File: src/rtl/clkdiv_pkg.sv
// Shared constants and helpers for the programmable clock divider.
// No logic of its own; functions are pure combinational helpers.
// No flow control; consumers call the helpers at elaboration or in comb logic.
package clkdiv_pkg;

  // Default counter/divisor width used by the top-level parameter.
  localparam int CNT_W_DEF = 16;

  // Smallest divisor that still yields a real high and low phase.
  localparam int MIN_DIV = 2;

  // Width of a channel index: never zero, even for a single channel.
  function automatic int ch_idx_w(input int n);
    return (n <= 1) ? 1 : $clog2(n);
  endfunction

  // Divisors 0 and 1 would collapse the period, so they are raised to MIN_DIV.
  function automatic logic [31:0] clamp_div(input logic [31:0] v);
    return (v < 32'(MIN_DIV)) ? 32'(MIN_DIV) : v;
  endfunction

endpackage

File: src/rtl/clkdiv_channel.sv
// One divider channel: counter, active/shadow divisor, registered clk_out and tick.
// Latency: clk_out/tick reflect the counter value of the previous cycle (1 cycle).
// No backpressure: writes always land in the shadow; en=0 freezes the period.
// Optional ODD_DUTY50_EN adds a negedge flop that trims odd-N high phases to N/2.
module clkdiv_channel
  import clkdiv_pkg::*;
#(
  parameter int CNT_W       = CNT_W_DEF,
  parameter int DEFAULT_DIV = 8
) (
  input  logic             clk,
  input  logic             rst,
  input  logic             en,
  input  logic             sync,
  input  logic             wr_hit,
  input  logic [CNT_W-1:0] wr_val,
  output logic             pend,
  output logic             clk_out,
  output logic             tick
);

  localparam logic [CNT_W-1:0] DEF_DIV = CNT_W'(DEFAULT_DIV);

  logic [CNT_W-1:0] cnt;
  logic [CNT_W-1:0] act_div;
  logic [CNT_W-1:0] shd_div;
  logic [CNT_W-1:0] wr_clamped;
  logic [CNT_W:0]   high_len;
  logic             tc;
  logic             boundary;
  logic             clk_q;

  assign wr_clamped = CNT_W'(clamp_div(32'(wr_val)));
  // One extra bit so (N+1) cannot overflow for the largest divisor.
  assign high_len   = ({1'b0, act_div} + (CNT_W+1)'(1)) >> 1;
  assign tc         = (cnt == act_div - CNT_W'(1));
  // A period really ends only when the channel counts and sync does not override.
  assign boundary   = en & ~sync & tc;

  // Counter and registered outputs, all derived from the pre-edge count.
  always_ff @(posedge clk) begin
    if (rst) begin
      cnt   <= '0;
      clk_q <= 1'b0;
      tick  <= 1'b0;
    end else if (sync) begin
      cnt   <= '0;
      clk_q <= 1'b1;
      tick  <= 1'b0;
    end else if (en) begin
      clk_q <= ({1'b0, cnt} < high_len);
      tick  <= tc;
      cnt   <= tc ? '0 : cnt + CNT_W'(1);
    end else begin
      tick  <= 1'b0;
    end
  end

  // Divisor bookkeeping: writes park in the shadow unless they coincide with the boundary.
  always_ff @(posedge clk) begin
    if (rst) begin
      act_div <= DEF_DIV;
      shd_div <= DEF_DIV;
      pend    <= 1'b0;
    end else if (wr_hit && boundary) begin
      act_div <= wr_clamped;
      shd_div <= wr_clamped;
      pend    <= 1'b0;
    end else if (wr_hit) begin
      shd_div <= wr_clamped;
      pend    <= 1'b1;
    end else if (boundary && pend) begin
      act_div <= shd_div;
      pend    <= 1'b0;
    end
  end

`ifdef ODD_DUTY50_EN
  logic clk_n;

  // Half-cycle-late copy of the posedge register, reset on the same rst.
  always_ff @(negedge clk) begin
    if (rst) clk_n <= 1'b0;
    else     clk_n <= clk_q;
  end

  // The posedge high phase is (N+1)/2 cycles; overlapping it with the
  // half-cycle-late copy removes half a cycle, leaving exactly N/2 high.
  assign clk_out = act_div[0] ? (clk_q & clk_n) : clk_q;
`else
  assign clk_out = clk_q;
`endif

endmodule

File: src/rtl/prog_clk_divider.sv
// Multi-channel programmable clock divider with glitch-free divisor updates.
// Latency: outputs registered, one cycle after the counter state they reflect.
// No backpressure: writes to channels >= NUM_CH are dropped; ODD_DUTY50_EN optional.
module prog_clk_divider
  import clkdiv_pkg::*;
#(
  parameter int NUM_CH      = 4,
  parameter int CNT_W       = CNT_W_DEF,
  parameter int DEFAULT_DIV = 8
) (
  input  logic                          clk,
  input  logic                          rst,
  input  logic [NUM_CH-1:0]             en,
  input  logic                          sync_all,
  input  logic                          div_wr,
  input  logic [ch_idx_w(NUM_CH)-1:0]   div_ch,
  input  logic [CNT_W-1:0]              div_val,
  output logic [NUM_CH-1:0]             div_pend,
  output logic [NUM_CH-1:0]             clk_out,
  output logic [NUM_CH-1:0]             tick
);

  localparam int CH_W = ch_idx_w(NUM_CH);

  logic [NUM_CH-1:0] wr_hit;

  for (genvar i = 0; i < NUM_CH; i++) begin : g_ch
    // An out-of-range div_ch matches no channel, so the write simply vanishes.
    assign wr_hit[i] = div_wr && (div_ch == CH_W'(i));

    clkdiv_channel #(
      .CNT_W       (CNT_W),
      .DEFAULT_DIV (DEFAULT_DIV)
    ) u_ch (
      .clk     (clk),
      .rst     (rst),
      .en      (en[i]),
      .sync    (sync_all),
      .wr_hit  (wr_hit[i]),
      .wr_val  (div_val),
      .pend    (div_pend[i]),
      .clk_out (clk_out[i]),
      .tick    (tick[i])
    );
  end

endmodule

File: config.mk
export PLATFORM = asap7
export DESIGN_NAME = prog_clk_divider
export DESIGN_NICKNAME = d
export VERILOG_FILES = /design/src/rtl/clkdiv_pkg.sv /design/src/rtl/clkdiv_channel.sv /design/src/rtl/prog_clk_divider.sv
export SDC_FILE = /design/constraint.sdc
export NUM_CORES = 1
export LEC_CHECK = 0
export BUFFER_PORTS_ARGS = -buffer_cell BUFx2_ASAP7_75t_R
export CAP_MARGIN = 5
export CORE_MARGIN = 1.5
export CORE_UTILIZATION = 65
export CORNER = BC
export CTS_BUF_LIST = BUFx8_ASAP7_75t_R
export CTS_CLUSTER_DIAMETER = 8
export CTS_CLUSTER_SIZE = 10
export DETAILED_ROUTE_END_ITERATION = 10
export PLACE_DENSITY = 0.95
export SLEW_MARGIN = 20
export SYNTH_ARGS = -nofsm -noshare
export SYNTH_HDL_FRONTEND = slang
export SYNTH_SLANG_ARGS = --single-unit
File: constraint.sdc
# times in ps, capacitances in fF
create_clock -name clk -period 420 [get_ports clk]
set_input_delay 21 -clock clk [delete_from_list [all_inputs] [get_ports clk]]
set_output_delay 21 -clock clk [all_outputs]
set_load 10 [all_outputs]
* Word-level counts from Yosys, hierarchy flattened
Index checks and enable logic that the tools add are counted.
Word-level totals: bits of input ports 26, output and inout port bits 12, flip-flop bits (word level) 204, logic and storage cells 148
Cells by class: bitwise gates (word level) 13, reductions and logical operators 42, mux-type cells 41, equal/unequal tests 11, order comparisons 5, add/sub/neg operators 12
Operators with widths (count):
- 16-bit two-way mux | 25
- 16-bit by 1-bit adder with 17-bit output (second input constant) | 4
- 16-bit by 1-bit adder with 16-bit output (second input constant) | 4
- 16-bit equality test | 4
- 16-bit < comparator | 4
- 16-bit by 1-bit subtractor with 16-bit output (second input constant) | 4
- 2-bit nonzero test | 16
- 16-bit by 2-bit < comparator with 1-bit output (second input constant) | 1
- 1-bit two-way mux | 16
- 1-bit logical AND | 12
- 3-bit OR reduction | 4
- 2-bit OR reduction | 5
- 1-bit bitwise AND | 8
- 2-bit != test (second input constant) | 4
- 2-bit AND reduction | 4
- 1-bit inverter | 5
- 2-bit equality test (second input constant) | 2
- 2-bit by 1-bit equality test with 1-bit output (second input constant) | 1
- 2-bit logical NOT | 1

* Depth between registers and ports, before layout
Gate-level depths: netlist of the first run.
depth in word-level cells 7, gate-level depth with buffers 12, depth with buffers taken out 8

* By module
A second synthesis of the first run with hierarchy kept.
Unflattened totals: cells, all modules 1930, area, all modules 232.668 µm²
Modules (own cells, without submodules):
- clkdiv_channel at g_ch[0].u_ch ... | cells each 497, times used 3, area an instance 58.845 µm², sequential area each 14.872 µm²
- clkdiv_channel at g_ch[3].u_ch | cells each 433, times used 1, area an instance 55.623 µm², sequential area each 14.872 µm²
- prog_clk_divider | cells each 6, times used 1, area an instance 0.510 µm², sequential area each 0.000 µm²

* Worst setup path after synthesis of the first run
OpenSTA, ideal clock, no wires.
path type register to register, start point register g_ch[3].u_ch.act_div[2], end point register g_ch[3].u_ch.act_div[9], period minus slack after synthesis 320.7 ps, path buffers 3, setup time 15.3 ps, stages on the path, launching flop included 12, arrival 305.4 ps, data required time 404.7 ps, path slack 99.3 ps, cells stage by stage DFFHQNx1 -> AND4x2 -> AND5x1 -> XNOR2x2 -> OR5x1 -> OR5x1 -> BUFx3 -> OR3x1 -> BUFx6f -> BUFx12f -> NAND2x1 -> AO32x2
Between the ends: word-level cells in the longest chain between the ends 6, elaborated cells between the ends (all ways) 9, classes of those cells add/sub: 1; eq/ne: 2; mux: 1; bitwise: 1; reduce/logical: 4
Ends and longest elaborated chain:
- start, declared | line clkdiv_channel.sv:25 | logic [CNT_W-1:0] act_div;
- start signal, assigned | line clkdiv_channel.sv:66 | act_div <= wr_clamped;
- start signal, assigned | line clkdiv_channel.sv:73 | act_div <= shd_div;
- 16-bit by 1-bit subtractor with 16-bit output * | line clkdiv_channel.sv:36 | assign tc = (cnt == act_div - CNT_W'(1));
- 16-bit equality test * | line clkdiv_channel.sv:36
- 1-bit bitwise AND * | line clkdiv_channel.sv:38 | assign boundary = en & ~sync & tc;
- 1-bit logical AND, on equally long branches | line clkdiv_channel.sv:65, clkdiv_channel.sv:72
- 2-bit != test (no line) / 2-bit nonzero test (equally long branches)
- 2-bit AND reduction (no line)
Every way passes the cells marked *; elsewhere a longest branch is shown, timed or not. A chain may end at the register's enable or synchronous reset.

* Worst setup path in the final report of the first run
start point register g_ch[3].u_ch.act_div[1], end point register g_ch[3].u_ch.act_div[13]
The elaborated chain is that of the path after synthesis.

==> results of run 1 <==
-- power breakdown --
| group | switching (uW) | internal (uW) | total, uW |
|---|---|---|---|
| Sequential | 10.1 | 752 | 762 |
| Clock | 249 | 270 | 519 |
| Combinational | 61.5 | 47.9 | 109 |
-- routing by layer --
metal	GRT usage	vias up	part of all wire
M7	0	-	0
M5	0.0155	0	0.019
M1	-	5690	-
M6	0	0	0
M3	0.230	916	0.52
M2	0.242	7949	0.34
M4	0.0200	82	0.12
-- registers in the layout, indices dropped and copies added (netlist names) --
| signal | count |
|---|---|
| g_ch.u_ch.tick | 4 |
| g_ch.u_ch.cnt | 64 |
| g_ch.u_ch.act_div | 64 |
| g_ch.u_ch.shd_div | 64 |
| g_ch.u_ch.pend | 4 |
| g_ch.u_ch.clk_out | 4 |
-- synthesized netlist by cell type, types with 3 or more instances --
| cell type | n |
|---|---|
| OR4x1 | 37 |
| XOR2x2 | 50 |
| XNOR2x2 | 81 |
| AO211x2 | 3 |
| AOI21x1 | 16 |
| DFFHQNx1 | 204 |
| AO32x1 | 57 |
| AO221x1 | 15 |
| AND4x2 | 8 |
| OR5x1 | 28 |
| BUFx2 | 120 |
| AND4x1 | 20 |
| NOR3x1 | 11 |
| AND3x1 | 104 |
| INVx1 | 181 |
| NAND2x1 | 137 |
| OR3x1 | 71 |
| OA21x2 | 35 |
| OA211x2 | 102 |
| NOR2x1 | 38 |
| BUFx4f | 7 |
| BUFx6f | 11 |
| AO21x1 | 79 |
| OAI21x1 | 28 |
| MAJx2 | 13 |
| AO22x1 | 7 |
| AND2x2 | 44 |
| XNOR2x1 | 3 |
| AND5x2 | 5 |
| NAND3x1 | 10 |
| AND5x1 | 4 |
| OA22x2 | 7 |
| OA31x2 | 3 |
| OR2x2 | 96 |
| AOI22x1 | 3 |
| BUFx3 | 10 |
-- per-stage QoR --
stage / utilization / total power [uW]
2_1_floorplan: - / 869
3_3_place_gp: 0.644 / 887
3_5_place_dp: 0.644 / 889
4_1_cts: 0.662 / 1390
5_1_grt: 0.662 / 1410
6_report: 0.662 / 1390
-- cell families (layout without fill, tap and decap cells) --
kind of cell | Yosys count | count (layout) | synth area share
AO/OA/AOI/OAI | 372 | 372 | 0.209
buffers and inverters | 330 | 268 | 0.0985
XOR/XNOR | 135 | 135 | 0.106
flip-flops | 204 | 204 | 0.290
AND/OR/NAND/NOR | 620 | 620 | 0.289
adder cells (fa/ha/maj) | 13 | 13 | 0.00831
-- final cells by class --
class	count	area [um^2]	share of cell area
Multi-Input combinational cell	1140	126	0.610
Sequential cell	204	59.5	0.289
Inverter	181	7.92	0.0385
Timing Repair Buffer	60	4.51	0.0219
Clock buffer	25	4.37	0.0212
Tap cell	130	3.79	0.0184
Clock inverter	2	0.131	0.000637
-- worst max-delay path, cell delays in order, from the launching register on --
cell and delay, ps:
DFFHQNx1 61, AND4x2 42, AND5x1 33, XNOR2x2 27, OR5x1 28, OR5x1 49
OR3x1 68, AO221x1 38, AND3x1 14
-- worst max-delay path by stage --
stage	endpoint	cells past startpoint	slack, ps	start
global route	g_ch[3].u_ch.act_div[13]$_SDFFE_PP0P_	8	42	g_ch[3].u_ch.act_div[1]$_SDFFE_PP0P_
CTS	g_ch[3].u_ch.act_div[13]$_SDFFE_PP0P_	8	55	g_ch[3].u_ch.act_div[1]$_SDFFE_PP0P_
global placement	g_ch[3].u_ch.act_div[10]$_SDFFE_PP0P_	8	58	g_ch[3].u_ch.act_div[1]$_SDFFE_PP0P_
detailed placement	g_ch[3].u_ch.act_div[10]$_SDFFE_PP0P_	8	54	g_ch[3].u_ch.act_div[1]$_SDFFE_PP0P_
finish	g_ch[3].u_ch.act_div[13]$_SDFFE_PP0P_	8	50	g_ch[3].u_ch.act_div[1]$_SDFFE_PP0P_
floorplan	g_ch[3].u_ch.act_div[9]$_SDFFE_PP0P_	11	99	g_ch[3].u_ch.act_div[2]$_SDFFE_PP0P_
-- repair_timing --
item                                    4_1_cts  5_1_grt
endpoints found under the setup margin        0        0
endpoints found under the hold margin        38        0
hold buffers                                 18        0
==> qor.yml, run 1 <==
cts_max_path_buffers: 3
ant_nets: 0
instances_no_fill: 1742
slew_violations: 0
cts.sinks: 204
rows: 65
m4_length_um: 487
setup_violations: 0
drive_above_1_share: 0.342
initial_core_util: 0.661
mostFrequentLayoutCells: "DFFHQNx1 (204), INVx1 (182), NAND2x1 (137), AND3x1 (104), OA211x2 (102)"
synth_area_um2: 205
ir_drop_mv: 3.68
die_area_um2: 432
synth_nets: 1700
critPathKind: "flip-flop to flip-flop"
gp_congestion: 0.609
dp_cells: 1697
grt_pass1_vias: 13200
netlist_instances: 1674
grt_overflow: 0
async_reset_ff_frac: 0
clock_latency_ps: 62
cts_tree: "built"
worst_slew_pin_slew_ps: 129
wl_m3_mm: 2.03
die-width_um: 20.8
cts_resized: 0
min_period_ps: 370
grt_pass1_wl_mm: 6.26
place_area_um2: 200
synth_area_leaders: "DFFHQNx1 (29%), XNOR2x2 (6.3%), NAND2x1 (5.8%)"
die_h_um: 20.8
ys_types: 54
core-area_um2: 311
synth_top_area_share: 0.290
clk_transition_reported_paths_ps: 11
dp_slack_ps: 53.8
ff2ff_path_depth: 8
syn_to_final_growth_pct: 0.242
end_kind: "flip-flop"
avgSynthCellArea_um2: 0.123
io_buffers: 37
rsz0062_at_grt: "no"
post_drt_via_cell_ratio: 8.40
whs_ps: 1.62
layout_setup_ws_ps: 50.5
stdcell_area_um2: 206
antennaDiodeCount: 0
synth_seq_cells: 204
worstPathRequired_ps: 478
r2r_end: "g_ch[3].u_ch.act_div[13]$_SDFFE_PP0P_"
wire_per_inst_um: 2.25
hold_viol: 0
hold_start: "div_val[12]"
worstSetupStartpointType: "flip-flop"
first_pass_iters: 4
hold_path_class: "primary input to flip-flop"
seq_area_frac_synth: 0.290
h-tree-depth: 1
cts_made_buffers: 24
relSlewSlack: 0.596
rrSetupSlack_ps: 50
ios: 38
synth_top_area_cell: "DFFHQNx1"
grt_max_degree: 50
cp_max_fo: 16
nFillCells: 1437
final_common_cell: "DFFHQNx1"
cts_root_buf: "BUFx8"
final_nets: 1637
fin_worst_skew_ps: 4.28
drc: 0
p_leak_uw: 0.142
whs_endpoint: "g_ch[1].u_ch.act_div[12]$_SDFFE_PP0P_"
tns_ps: 0
dpl.hpwl_mm: 2.85
m2Wirelength_mm: 1.34
status: "finished, final reports clean"
grt_usage: 0.106
post_cts.repair.setup_buffers: 0
power.density_nw_per_um2: 6760
period_share: 0.880
fmax_mhz: 2710
num_vias: 14600
postRouteWirelength_mm: 3.93
synth-main-ff-cell: "DFFHQNx1"
cap_violations: 0
worst_ep_arrival_time_ps: 428
ys_warn_count: 1
drt-initial-drc-count: 455
hold_path_depth: 3
r2r_start: "g_ch[3].u_ch.act_div[1]$_SDFFE_PP0P_"
No activity file was read; power rests on OpenSTA's default activity.
==> run 2: changes to the inputs <==
ABC_AREA = 1   (was default)
CELL_PAD_IN_SITES_DETAIL_PLACEMENT = 1   (was default)
CELL_PAD_IN_SITES_GLOBAL_PLACEMENT = 2   (was default)
CORE_UTILIZATION = 43   (was 65)
==> run 2 against run 1 <==
  * Clock-buffer cell count up 4
  * Flip-flop and latch count unchanged
  * Clock skew down 0.51 ps
  * Worst setup slack better by 17 ps
  * Critical path depth up 6
  * Sequential share of layout area down 5.3 points
  * Cell count up 30%
  * Critical path type unchanged
  * Largest cell class unchanged
==> qor.yml, run 2 <==
min_period_ps: 353  # -16.6 ps
async_reset_ff_frac: 0  # unchanged
gp_congestion: 0.571  # -6.3%
r2r_end: "g_ch[3].u_ch.act_div[1]$_SDFFE_PP0P_"
io_buffers: 37  # unchanged
drive_above_1_share: 0.227  # -0.116
crit_start: "g_ch[3].u_ch.act_div[6]$_SDFFE_PP0P_"
h-tree-depth: 1  # unchanged
grt_overflow: 0  # unchanged
die-width_um: 26.7  # +29%
cap_violations: 0  # unchanged
worstSetupStartpointType: "flip-flop"
critPathKind: "flip-flop to flip-flop"
pwr-share-clk: 0.401  # +0.028
worstPathRequired_ps: 471  # -7 ps
initial_core_util: 0.435  # -0.225
clock_latency_ps: 66  # +3 ps
cts-hold-fix-buffers: 56  # +38
postRouteWirelength_mm: 4.99  # +27%
pwr-share-seq: 0.503  # -0.045
largest_registers: "g_ch.u_ch.act_div (64), g_ch.u_ch.cnt (64), g_ch.u_ch.shd_div (64)"
mostFrequentLayoutCells: "INVx1 (286), NAND2x1 (282), NOR2x1 (222), DFFHQNx1 (204), OAI21x1 (174)"
slew_violations: 0  # unchanged
yosysMostFrequentCell: "INVx1"
ys_types: 43  # -20%
die_area_um2: 714  # +65%
post_drt_via_cell_ratio: 7.23  # -14%
crit_path_frequent_cell: "NOR2x1"
cts_tree: "built"
end_kind: "flip-flop"
ant_nets: 0  # unchanged
netlist_instances: 2051  # +23%
period_share: 0.840  # -0.0396
cts.sinks: 204  # unchanged
synth_seq_cells: 204  # unchanged
ff2ff_path_depth: 14  # +6
grt_pass1_vias: 15900  # +21%
crit_slowest_cell: "DFFHQNx1"
fmax_mhz: 2830  # +4.7%
synth_area_um2: 242  # +18%
critPathCapture: "g_ch[3].u_ch.act_div[1]$_SDFFE_PP0P_"
final_common_cell: "INVx1"
synth_nets: 2077  # +22%
relSlewSlack: 0.547  # -0.0490
cts_resized: 0  # unchanged
synth-main-ff-cell: "DFFHQNx1"
slowest_delay_ps: 66  # -2 ps
antennaDiodeCount: 0  # unchanged
p_int_uw: 1130  # +5.2%
rsz0062_at_grt: "no"
syn_to_final_growth_pct: 4.31
hold_path_depth: 4  # +1
drc: 0  # unchanged
first_pass_iters: 4  # unchanged
seq_area_frac_synth: 0.246  # -0.0437
wire_per_inst_um: 2.21  # -2.1%
core-area_um2: 556  # +79%
avgSynthCellArea_um2: 0.118  # -3.9%
nFillCells: 3703  # +160%
status: "finished, final reports clean"
p_leak_uw: 0.171  # +20%
crit_chain: "NAND2x2 > NOR2x1 > NAND2x2 > NOR2x1 > NAND2x1 > NAND2x1 > NOR2x1 > NOR2x1 > NAND2x1 > NOR2x2 > NAND3x2 > NOR2x2 > OR2x2 > AOI21x1"
drt-initial-drc-count: 301  # -34%
rrSetupSlack_ps: 67  # +17 ps
final_nets: 2103  # +28%
hold_viol: 0  # unchanged
die_h_um: 26.7  # +29%
clk_transition_reported_paths_ps: 12  # about the same
place_area_um2: 242  # +21%
ys_warn_count: 1  # unchanged
synth_top_area_cell: "DFFHQNx1"
grt_usage: 0.0851  # -0.0205
comb_power_share: 0.096  # +0.017
tns_ps: 0  # unchanged
power.density_nw_per_um2: 5990  # -11%
grt_max_degree: 45  # -10%
synth_top_area_share: 0.246  # -0.0437
ios: 38  # unchanged
dpl.hpwl_mm: 3.88  # +36%
worst_ep_arrival_time_ps: 404  # -23 ps
cp_max_fo: 19  # +3
synth_area_leaders: "DFFHQNx1 (25%), NAND2x1 (10%), XOR2x2 (9.0%)"
num_vias: 16300  # +12%
setup_violations: 0  # unchanged
ir_drop_mv: 2.50  # -32%
hold_path_class: "primary input to flip-flop"
p_sw_frac: 0.255  # +0.0243
fin_worst_skew_ps: 3.77  # -0.511 ps
r2r_start: "g_ch[3].u_ch.act_div[6]$_SDFFE_PP0P_"
post_cts.repair.setup_buffers: 0  # unchanged
worst_slew_pin_slew_ps: 145  # +15.7 ps
cts_root_buf: "BUFx8"
cts_made_buffers: 27  # +13%
cts_max_path_buffers: 3  # unchanged
synth_common_cells: "INVx1 (283), NAND2x1 (282), NOR2x1 (222)"
grt_pass1_wl_mm: 8.06  # +29%
stdcell_area_um2: 252  # +23%
power.net_switching_uw: 386  # +20%
rows: 87  # +34%
-- run 2: changes by cell type after synthesis, sizes merged, moves of 67 or more --
cell   delta
NAND3    +83
OAI21   +146
OA211    -67
NOR2    +190
OR2      -86
OR3      -71
XOR2     +84
AOI21   +106
INV     +106
NAND2   +153
-- run 2: stage by stage --
step	hold WS, ps	cells	setup WS (ps)	total power (uW)	util
after detailed placement	43.8	2166	70.0	916	0.436
final	3.95	2261	67.1	1510	0.454
after floorplan	25.9	2051	107	894	-
after CTS	0.0611	2261	67.9	1520	0.454
after global routing	0.621	2261	55.1	1550	0.454
after global placement	42.4	2166	73.2	915	0.436
-- run 2: kinds of logic (layout without fill, tap and decap cells) --
family,after synthesis,after routing,share of synthesized area
compound gates,447,447,0.209
xor+xnor,158,158,0.105
fa+ha+maj,5,5,0.00271
buf+inv,397,433,0.0880
flops,204,204,0.246
simple gates,840,840,0.349
-- run 2: layer usage --
metal  routed length, um  track usage  part of all wire
M5                    90       0.0123             0.018
M7                     0            0                 0
M3                  2560        0.186              0.51
M2                  2040        0.196              0.41
M4                   299       0.0145             0.060
M6                     0            0                 0
-- run 2: worst max-delay path, delay by kind of cell, from the launching register on --
kind,cells,cell delay (ps)
flops,1,66
compound gates,1,8
simple gates,13,255
-- run 2: worst min path at each step --
stage                                   start                                    end  slack (ps)
2_1_floorplan                      div_val[0]   g_ch[3].u_ch.shd_div[0]$_SDFFE_PP0P_          26
3_3_place_gp   g_ch[0].u_ch.pend$_SDFFE_PP0P_         g_ch[0].u_ch.pend$_SDFFE_PP0P_          42
3_5_place_dp   g_ch[0].u_ch.pend$_SDFFE_PP0P_         g_ch[0].u_ch.pend$_SDFFE_PP0P_          44
4_1_cts                            div_val[2]   g_ch[0].u_ch.act_div[2]$_SDFFE_PP0P_        0.06
5_1_grt                           div_val[15]  g_ch[0].u_ch.shd_div[15]$_SDFFE_PP0P_         0.6
6_report                          div_val[15]  g_ch[0].u_ch.shd_div[15]$_SDFFE_PP0P_           4
-- run 2: power by group through the flow --
stage | Clock, uW | Sequential, uW | Combinational, uW
2_1_floorplan | 0 | 780 | 114
3_3_place_gp | 0 | 783 | 132
3_5_place_dp | 0 | 783 | 133
4_1_cts | 615 | 761 | 146
5_1_grt | 643 | 761 | 152
6_report | 606 | 761 | 145
-- run 2: final cells by class --
| type | count | area, um^2 | area share |
|---|---|---|---|
| multi-input cells | 1450 | 161 | 0.638 |
| clock inverters | 10 | 0.729 | 0.00289 |
| repair buffers | 107 | 8.12 | 0.0322 |
| well taps | 174 | 5.07 | 0.0201 |
| inverters | 287 | 12.7 | 0.0503 |
| clock buffers | 29 | 5.07 | 0.0201 |
| flip-flops and latches | 204 | 59.5 | 0.236 |
